### src/rtl/icb_mhsa_pkg.sv
// rtl/icb_mhsa_pkg.sv - shared CSR offsets, FSM states and index helpers for the ICB front end
package icb_mhsa_pkg;

    localparam logic [7:0] CSR_CTRL   = 8'h00;
    localparam logic [7:0] CSR_STATUS = 8'h04;
    localparam logic [7:0] CSR_IRQ_EN = 8'h08;
    localparam int         CSR_BASE0  = 16;
    localparam int         DONE_LSB   = 16;

    typedef enum logic [1:0] {
        IDLE    = 2'd0,
        RD_WAIT = 2'd1,
        RSP     = 2'd2
    } state_e;

    // Bits needed to index n items; 0 when there is only one.
    function automatic int idx_bits(input int n);
        int b;
        b = 0;
        while ((1 << b) < n) b++;
        return b;
    endfunction

    // Mask with bits [lo, hi) set; empty when lo >= hi.
    function automatic logic [31:0] bit_range(input int lo, input int hi);
        logic [31:0] m;
        m = '0;
        for (int i = 0; i < 32; i++) begin
            if (i >= lo && i < hi) m[i] = 1'b1;
        end
        return m;
    endfunction

    function automatic logic [7:0] in_base_off(input int c);
        return 8'(CSR_BASE0 + 8 * c);
    endfunction

    function automatic logic [7:0] out_base_off(input int c);
        return 8'(CSR_BASE0 + 4 + 8 * c);
    endfunction

endpackage

### src/rtl/icb_mhsa_csr.sv
// rtl/icb_mhsa_csr.sv - per-channel control, status, irq enable and base address registers
module icb_mhsa_csr
    import icb_mhsa_pkg::*;
#(
    parameter int NUM_CH = 2
) (
    input  logic                rst,
    input  logic                clk,
    input  logic                wr_en,
    input  logic [7:0]          addr,
    input  logic [31:0]         wdata,
    input  logic [3:0]          wmask,
    output logic [31:0]         rdata,
    output logic                err,
    input  logic [NUM_CH-1:0]   acc_done,
    output logic [NUM_CH-1:0]   acc_start,
    output logic [NUM_CH*32-1:0] acc_input_base,
    output logic [NUM_CH*32-1:0] acc_output_base,
    output logic [NUM_CH-1:0]   busy,
    output logic                irq
);

    logic [31:0]       in_base  [NUM_CH];
    logic [31:0]       out_base [NUM_CH];
    logic [NUM_CH-1:0] irq_en;
    logic [NUM_CH-1:0] sticky;
    logic [NUM_CH-1:0] start_set;
    logic [NUM_CH-1:0] w1c;
    logic [31:0]       status_word;

    // A start request for a running channel is silently dropped.
    always_comb begin
        start_set = '0;
        w1c       = '0;
        if (wr_en && addr == CSR_CTRL)   start_set = wdata[NUM_CH-1:0] & ~busy;
        if (wr_en && addr == CSR_STATUS) w1c = wdata[DONE_LSB +: NUM_CH];
    end

    always_comb begin
        status_word = '0;
        status_word[NUM_CH-1:0]          = busy;
        status_word[DONE_LSB +: NUM_CH]  = sticky;
    end

    always_comb begin
        rdata = '0;
        err   = 1'b0;
        if (addr == CSR_CTRL) begin
            rdata = '0;
        end else if (addr == CSR_STATUS) begin
            rdata = status_word;
        end else if (addr == CSR_IRQ_EN) begin
            rdata = 32'(irq_en);
        end else begin
            err = 1'b1;
            for (int c = 0; c < NUM_CH; c++) begin
                if (addr == in_base_off(c)) begin
                    rdata = in_base[c];
                    err   = 1'b0;
                end
                if (addr == out_base_off(c)) begin
                    rdata = out_base[c];
                    err   = 1'b0;
                end
            end
        end
    end

    // A done pulse outranks a simultaneous W1C so no completion is ever lost.
    always_ff @(posedge clk) begin
        if (rst) begin
            acc_start <= '0;
            busy      <= '0;
            sticky    <= '0;
            irq_en    <= '0;
            irq       <= 1'b0;
        end else begin
            acc_start <= start_set;
            busy      <= (busy & ~acc_done) | start_set;
            sticky    <= (sticky & ~w1c) | acc_done;
            irq       <= |(sticky & irq_en);
            if (wr_en && addr == CSR_IRQ_EN) irq_en <= wdata[NUM_CH-1:0];
        end
    end

    always_ff @(posedge clk) begin
        if (rst) begin
            for (int c = 0; c < NUM_CH; c++) begin
                in_base[c]  <= '0;
                out_base[c] <= '0;
            end
        end else begin
            for (int c = 0; c < NUM_CH; c++) begin
                for (int b = 0; b < 4; b++) begin
                    if (wr_en && wmask[b] && addr == in_base_off(c))
                        in_base[c][8*b +: 8] <= wdata[8*b +: 8];
                    if (wr_en && wmask[b] && addr == out_base_off(c))
                        out_base[c][8*b +: 8] <= wdata[8*b +: 8];
                end
            end
        end
    end

    for (genvar c = 0; c < NUM_CH; c++) begin : g_base
        assign acc_input_base[32*c +: 32]  = in_base[c];
        assign acc_output_base[32*c +: 32] = out_base[c];
    end

endmodule

### src/rtl/icb_mhsa_mc.sv
// rtl/icb_mhsa_mc.sv - ICB slave: single-outstanding FSM, CSR decode and SRAM lane mapping
module icb_mhsa_mc
    import icb_mhsa_pkg::*;
#(
    parameter int NUM_CH       = 2,
    parameter int SRAM_DW      = 64,
    parameter int SRAM_AW      = 12,
    parameter int RD_LAT       = 1,
    parameter int SRAM_SEL_BIT = 16
) (
    input  logic                   clk,
    input  logic                   rst,
    input  logic                   icb_cmd_valid,
    output logic                   icb_cmd_ready,
    input  logic                   icb_cmd_read,
    input  logic [31:0]            icb_cmd_addr,
    input  logic [31:0]            icb_cmd_wdata,
    input  logic [3:0]             icb_cmd_wmask,
    output logic                   icb_rsp_valid,
    input  logic                   icb_rsp_ready,
    output logic [31:0]            icb_rsp_rdata,
    output logic                   icb_rsp_err,
    output logic [NUM_CH-1:0]      acc_start,
    input  logic [NUM_CH-1:0]      acc_done,
    output logic [NUM_CH*32-1:0]   acc_input_base,
    output logic [NUM_CH*32-1:0]   acc_output_base,
    output logic                   usram_en,
    output logic                   usram_we,
    output logic [SRAM_DW/8-1:0]   usram_wstrb,
    output logic [SRAM_AW-1:0]     usram_addr,
    output logic [SRAM_DW-1:0]     usram_wdata,
    input  logic [SRAM_DW-1:0]     usram_rdata,
    output logic                   irq
);

    localparam int          LANES      = SRAM_DW / 32;
    localparam int          LANE_W     = idx_bits(LANES);
    localparam int          WORD_LSB   = 2 + LANE_W;
    localparam int          STRB_W     = SRAM_DW / 8;
    localparam int          CNT_W      = idx_bits(RD_LAT + 1);
    localparam logic [31:0] UPPER_MASK = bit_range(WORD_LSB + SRAM_AW, SRAM_SEL_BIT);
    localparam logic [31:0] LANE_MASK  = 32'((1 << LANE_W) - 1);

    state_e              state, state_n;
    logic [CNT_W-1:0]    cnt;
    logic [31:0]         rd_lane;
    logic [31:0]         lane_idx;
    logic [NUM_CH-1:0]   busy;
    logic [31:0]         csr_rdata;
    logic                csr_err;
    logic                cmd_hs, rsp_hs;
    logic                is_sram, sram_err, sram_rd, sram_wr, csr_wr;
    logic [STRB_W-1:0]   wstrb_shift;
    logic [SRAM_AW-1:0]  word_addr;
    logic [31:0]         lane_data;
    logic                unused_addr_bits;

    assign icb_cmd_ready = (state == IDLE) && !rst;
    assign icb_rsp_valid = (state == RSP);
    assign cmd_hs        = icb_cmd_valid && icb_cmd_ready;
    assign rsp_hs        = icb_rsp_valid && icb_rsp_ready;

    assign lane_idx    = (icb_cmd_addr >> 2) & LANE_MASK;
    assign word_addr   = SRAM_AW'(icb_cmd_addr >> WORD_LSB);
    assign wstrb_shift = STRB_W'(icb_cmd_wmask) << (4 * lane_idx);
    assign lane_data   = 32'(usram_rdata >> (32 * rd_lane));
    assign unused_addr_bits = ^icb_cmd_addr;

    // Running accelerators own the SRAM, so the bus is locked out while any channel is busy.
    assign is_sram  = icb_cmd_addr[SRAM_SEL_BIT];
    assign sram_err = is_sram && ((|busy) || (|(icb_cmd_addr & UPPER_MASK)) || (lane_idx >= 32'(LANES)));
    assign sram_rd  = cmd_hs && is_sram && !sram_err && icb_cmd_read;
    assign sram_wr  = cmd_hs && is_sram && !sram_err && !icb_cmd_read && (|icb_cmd_wmask);
    assign csr_wr   = cmd_hs && !is_sram && !icb_cmd_read;

    icb_mhsa_csr #(
        .NUM_CH (NUM_CH)
    ) u_csr (
        .rst             (rst),
        .clk             (clk),
        .wr_en           (csr_wr),
        .addr            (icb_cmd_addr[7:0]),
        .wdata           (icb_cmd_wdata),
        .wmask           (icb_cmd_wmask),
        .rdata           (csr_rdata),
        .err             (csr_err),
        .acc_done        (acc_done),
        .acc_start       (acc_start),
        .acc_input_base  (acc_input_base),
        .acc_output_base (acc_output_base),
        .busy            (busy),
        .irq             (irq)
    );

    always_ff @(posedge clk) begin
        if (rst) state <= IDLE;
        else     state <= state_n;
    end

    always_comb begin
        state_n = state;
        case (state)
            IDLE:    if (cmd_hs) state_n = sram_rd ? RD_WAIT : RSP;
            RD_WAIT: if (cnt == CNT_W'(RD_LAT)) state_n = RSP;
            RSP:     if (rsp_hs) state_n = IDLE;
            default: state_n = IDLE;
        endcase
    end

    // cnt counts edges after the registered enable; read data is captured RD_LAT cycles later.
    always_ff @(posedge clk) begin
        if (rst) begin
            usram_en      <= 1'b0;
            usram_we      <= 1'b0;
            usram_wstrb   <= '0;
            usram_addr    <= '0;
            usram_wdata   <= '0;
            icb_rsp_rdata <= '0;
            icb_rsp_err   <= 1'b0;
            rd_lane       <= '0;
            cnt           <= '0;
        end else begin
            usram_en    <= sram_rd || sram_wr;
            usram_we    <= sram_wr;
            usram_wstrb <= sram_wr ? wstrb_shift : '0;
            if (sram_rd || sram_wr) begin
                usram_addr  <= word_addr;
                usram_wdata <= {LANES{icb_cmd_wdata}};
            end
            if (cmd_hs) begin
                icb_rsp_err   <= is_sram ? sram_err : csr_err;
                icb_rsp_rdata <= (!is_sram && icb_cmd_read) ? csr_rdata : '0;
                rd_lane       <= lane_idx;
                cnt           <= '0;
            end else if (state == RD_WAIT) begin
                if (cnt == CNT_W'(RD_LAT)) icb_rsp_rdata <= lane_data;
                else                       cnt <= cnt + 1'b1;
            end
        end
    end

endmodule
### config.mk
export PLATFORM = asap7
export DESIGN_NAME = icb_mhsa_mc
export DESIGN_NICKNAME = d
export VERILOG_FILES = /design/src/rtl/icb_mhsa_pkg.sv /design/src/rtl/icb_mhsa_csr.sv /design/src/rtl/icb_mhsa_mc.sv
export SDC_FILE = /design/constraint.sdc
export NUM_CORES = 1
export LEC_CHECK = 0
export ABC_AREA = 1
export BUFFER_PORTS_ARGS = -buffer_cell BUFx3_ASAP7_75t_R
export CAP_MARGIN = 20
export CORE_MARGIN = 1
export CORE_UTILIZATION = 50
export CORNER = TC
export CTS_BUF_LIST = BUFx8_ASAP7_75t_R BUFx16f_ASAP7_75t_R
export DETAILED_ROUTE_END_ITERATION = 10
export HOLD_SLACK_MARGIN = 3.0
export PLACE_DENSITY = 0.89
export SYNTH_ARGS = -nofsm -noshare
export SYNTH_HDL_FRONTEND = slang
export SYNTH_SLANG_ARGS = --single-unit
### constraint.sdc
# times in ps, capacitances in fF
create_clock -name clk -period 590 [get_ports clk]
set_clock_uncertainty 15 [all_clocks]
set_input_delay 118 -clock clk [delete_from_list [all_inputs] [get_ports clk]]
set_output_delay 118 -clock clk [all_outputs]
set_load 1 [all_outputs]
==> insert_results.sql <==
INSERT INTO impl_metrics (metric_group, metric, value, unit) VALUES
('layout', 'post_route_cells_drive_above_1_share', '28.0', '%'),
('drt', 'route.final.wire_length', '4.60', 'mm'),
('synth', 'ys_dominant_reg_cell', 'DFFHQNx1_ASAP7_75t_R', ''),
('grt', 'grt_start_max_net_pins', '67', ''),
('power', 'proportion_of_total_power_due_to_net_switching', '25.8', '%'),
('drt', 'drt_first_iter_violations', '211', ''),
('drt', 'wl_per_cell', '2.48', 'microns'),
('synth', 'synth_area_per_cell', '0.123', 'sq um'),
('die', 'chipHeight', '20.5', 'microns'),
('grt', 'grtUsageTotal', '12.9', '%'),
('synth', 'synth.top_cells.by_area', 'DFFHQNx1_ASAP7_75t_R, OAI21x1_ASAP7_75t_R, NAND2x1_ASAP7_75t_R', ''),
('worst_setup_path', 'setup.worst_path.class', 'reg2reg', ''),
('worst_setup_path', 'worst_setup_path_end_kind', 'register', ''),
('power', 'combPwrFrac', '14.6', '%'),
('timing', 'top_achievable_clock_speed', '2200', 'MHz'),
('clocking', 'clock_tree.htree_level_count', '1', ''),
('clocking', 'clock_tree.root_cell', 'BUFx8_ASAP7_75t_R', ''),
('synth', 'synthMostInstantiatedCell', 'INVx1_ASAP7_75t_R', ''),
('grt', 'grt.overflow.total', '0', ''),
('clocking', 'hold_bufs_inserted_after_cts', '0', ''),
('synth', 'yosysUniqueCellTypes', '29', ''),
('timing', 'final-setup-viol-count', '0', ''),
('synth', 'synth_largest_area_cell', 'DFFHQNx1_ASAP7_75t_R', ''),
('synth', 'synth_fp_nets', '1528', ''),
('drt', 'drcViolationCount', '0', ''),
('timing', 'final.min_clock_period', '454', 'ps'),
('timing', 'pin_slew_with_the_least_headroom_to_its_limit', '223', 'ps'),
('clocking', 'cts_made_buffers', '27', ''),
('timing', 'period_share', '77.0', '%'),
('timing', 'hold_viol', '0', ''),
('flow_run', 'timing.max_cap.violations', '0', ''),
('place', 'place_ws', '90.8', 'ps'),
('timing', 'max-slew-margin-rel', '30.2', '%'),
('place', 'detailedPlacementHpwl', '3.53', 'mm'),
('synth', 'fraction_of_the_yosys_area_taken_by_sequential_cells', '39.1', '%'),
('synth', 'post_synth_most_frequent_cells', 'INVx1_ASAP7_75t_R, DFFHQNx1_ASAP7_75t_R, NAND2x1_ASAP7_75t_R', ''),
('drt', 'drtPass1Iterations', '3', ''),
('hold_path', 'hold_path.class', 'reg2reg', ''),
('clocking', 'clk_pin_slew', '15', 'ps'),
('timing', 'setup_repair_after_global_routing_missed_its_margin', 'false', ''),
('layout', 'n_antenna_cell', '0', ''),
('power', 'vdd.ir_drop.worst', '2020', 'uV'),
('layout', 'num-nets-final', '1838', ''),
('worst_setup_path', 'rrSetupSlack', '136', 'ps'),
('timing', 'fin_setup_tns', '0', 'ps'),
('clocking', 'clock-sinks', '228', ''),
('die', 'io_pins', '391', ''),
('drt', 'post_drt_via_cell_ratio', '7.27', ''),
('worst_setup_path', 'cp_required', '642', 'ps'),
('synth', 'syn-instance-count', '1389', ''),
('synth', 'synth_top_cell_area_share', '39.1', '%'),
('layout', 'area_growth_syn_to_layout', '21.4', '%'),
('power', 'p_int', '0.000730', 'W'),
('worst_setup_path', 'slowest_stage_delay_cp', '145', 'ps'),
('outcome', 'outcome', 'finished clean', ''),
('worst_setup_path', 'timing.critical_path.slowest_stage_cell', 'NOR2x1_ASAP7_75t_R', ''),
('power', 'static-leakage-power', '203', 'nW'),
('timing', 'report.final.slew_viol_count', '0', ''),
('timing', 'layout_setup_ws', '136', 'ps'),
('clocking', 'clock_tree_from_tritoncts', 'done', ''),
('synth', 'ys.warnings.count', '1', ''),
('place', 'place.port_buffers', '375', ''),
('drt', 'ant_nets', '0', ''),
('synth', 'post_synth_instance_area', '170', 'sq um'),
('worst_setup_path', 'critical_path.startpoint_type', 'register', ''),
('die', 'core-area', '338', 'sq um'),
('worst_setup_path', 'critical_path.cell_chain', 'INVx1, AND3x1, NOR2x1, AO21x1, AOI21x1', ''),
('die', 'floorplan.die_area', '418', 'sq um'),
('layout', 'n_fill_cell', '1673', ''),
('drt', 'vias', '13476', ''),
('synth', 'proportion_of_synthesized_flip_flops_having_asynchronous_set_or_reset', '0', '%');
## critical path: cells and delay by family, from the launching register on
family,cells,cell delay (ps)
DFF,1,62
buffers and inverters,1,32
AOI/OAI and AO/OA,2,69
and+or+nand+nor,2,253
## area by class of cell
| cell class | count | area, sq um | share of cell area (%) |
|---|---|---|---|
| Sequential cell | 228 | 66.5 | 32.2 |
| Clock inverter | 15 | 0.773 | 0.374 |
| Clock buffer | 33 | 5.77 | 2.79 |
| Timing Repair Buffer | 388 | 34.1 | 16.5 |
| Inverter | 295 | 13.0 | 6.30 |
| Tap cell | 136 | 3.97 | 1.92 |
| Multi-Input combinational cell | 759 | 82.5 | 39.9 |
## cells by family (layout without fill, tap and decap cells)
| family | Yosys count | after routing | synth area share, % |
|---|---|---|---|
| buf+inv | 402 | 731 | 12.5 |
| compound gates | 479 | 479 | 32.8 |
| flops | 228 | 228 | 39.1 |
| simple gates | 280 | 280 | 15.7 |
## layer usage
layer	GRT usage [%]	vias up	part of all wire [%]	routed length, microns
M1	-	5076	-	-
M2	29.0	7062	35	1590
M3	24.9	1083	45	2070
M4	5.84	255	15	703
M5	3.66	0	5.2	240
M6	0	0	0	0
M7	0	-	0	0
## path summary, 6_finish.rpt
check                                    to                           start  cells past startpoint
max reg2reg  icb_rsp_rdata[26]$_SDFFE_PP0P_           state[0]$_SDFFE_PP0P_                      5
max          icb_rsp_rdata[26]$_SDFFE_PP0P_           state[0]$_SDFFE_PP0P_                      5
min reg2reg  u_csr.in_base[1][12]$_DFFE_PP_  u_csr.in_base[1][12]$_DFFE_PP_                      1
min          u_csr.in_base[1][12]$_DFFE_PP_  u_csr.in_base[1][12]$_DFFE_PP_                      1
## flip-flops by register name, indices dropped and copies added (netlist names), 8 cells and up
register and flops:
usram_addr 12, u_csr.in_base 64, usram_wdata 32, u_csr.out_base 64, icb_rsp_rdata 32, usram_wstrb 8
## power groups by stage
stage                     clock (W)  combinational, W  sequential (W)
after CTS                  0.000359          0.000143        0.000482
after floorplan                   0         0.0000937        0.000495
final                      0.000359          0.000144        0.000482
after detailed placement          0          0.000143        0.000497
after global routing       0.000374          0.000150        0.000482
after global placement            0          0.000141        0.000496
## placed cells by master, fill, tap and decap left out, types with 4 or more instances in the layout
cell type,netlist,layout
AO21x1_ASAP7_75t_R,82,82
NOR2x2_ASAP7_75t_R,6,6
NAND2x1_ASAP7_75t_R,173,173
INVx2_ASAP7_75t_R,3,6
AOI22x1_ASAP7_75t_R,4,4
BUFx8_ASAP7_75t_R,0,33
AND2x2_ASAP7_75t_R,22,22
AND3x1_ASAP7_75t_R,8,8
OAI22x1_ASAP7_75t_R,64,64
OAI21x1_ASAP7_75t_R,158,158
OR3x1_ASAP7_75t_R,4,4
INVx1_ASAP7_75t_R,291,299
NOR3x1_ASAP7_75t_R,5,5
NAND3x1_ASAP7_75t_R,5,5
NOR2x1_ASAP7_75t_R,42,42
BUFx3_ASAP7_75t_R,9,385
AO22x1_ASAP7_75t_R,30,30
OA21x2_ASAP7_75t_R,4,4
INVx3_ASAP7_75t_R,1,5
NAND2x2_ASAP7_75t_R,11,11
AOI21x1_ASAP7_75t_R,100,100
AO32x1_ASAP7_75t_R,34,34
DFFHQNx1_ASAP7_75t_R,228,227
## through the flow
stage / utilization (%) / cells / area, sq um / hold WS [ps] / total power (W)
after CTS: 61.1 / 1854 / 207 / 34.2 / 0.000985
after floorplan: - / 1389 / 170 / 35.0 / 0.000589
after global routing: 61.1 / 1854 / 207 / 32.6 / 0.00101
final: 61.1 / 1854 / 207 / 36.1 / 0.000984
after global placement: 59.2 / 1806 / 200 / 35.8 / 0.000638
after detailed placement: 59.2 / 1806 / 200 / 36.4 / 0.000640
Power figures use the tool's default switching activity.
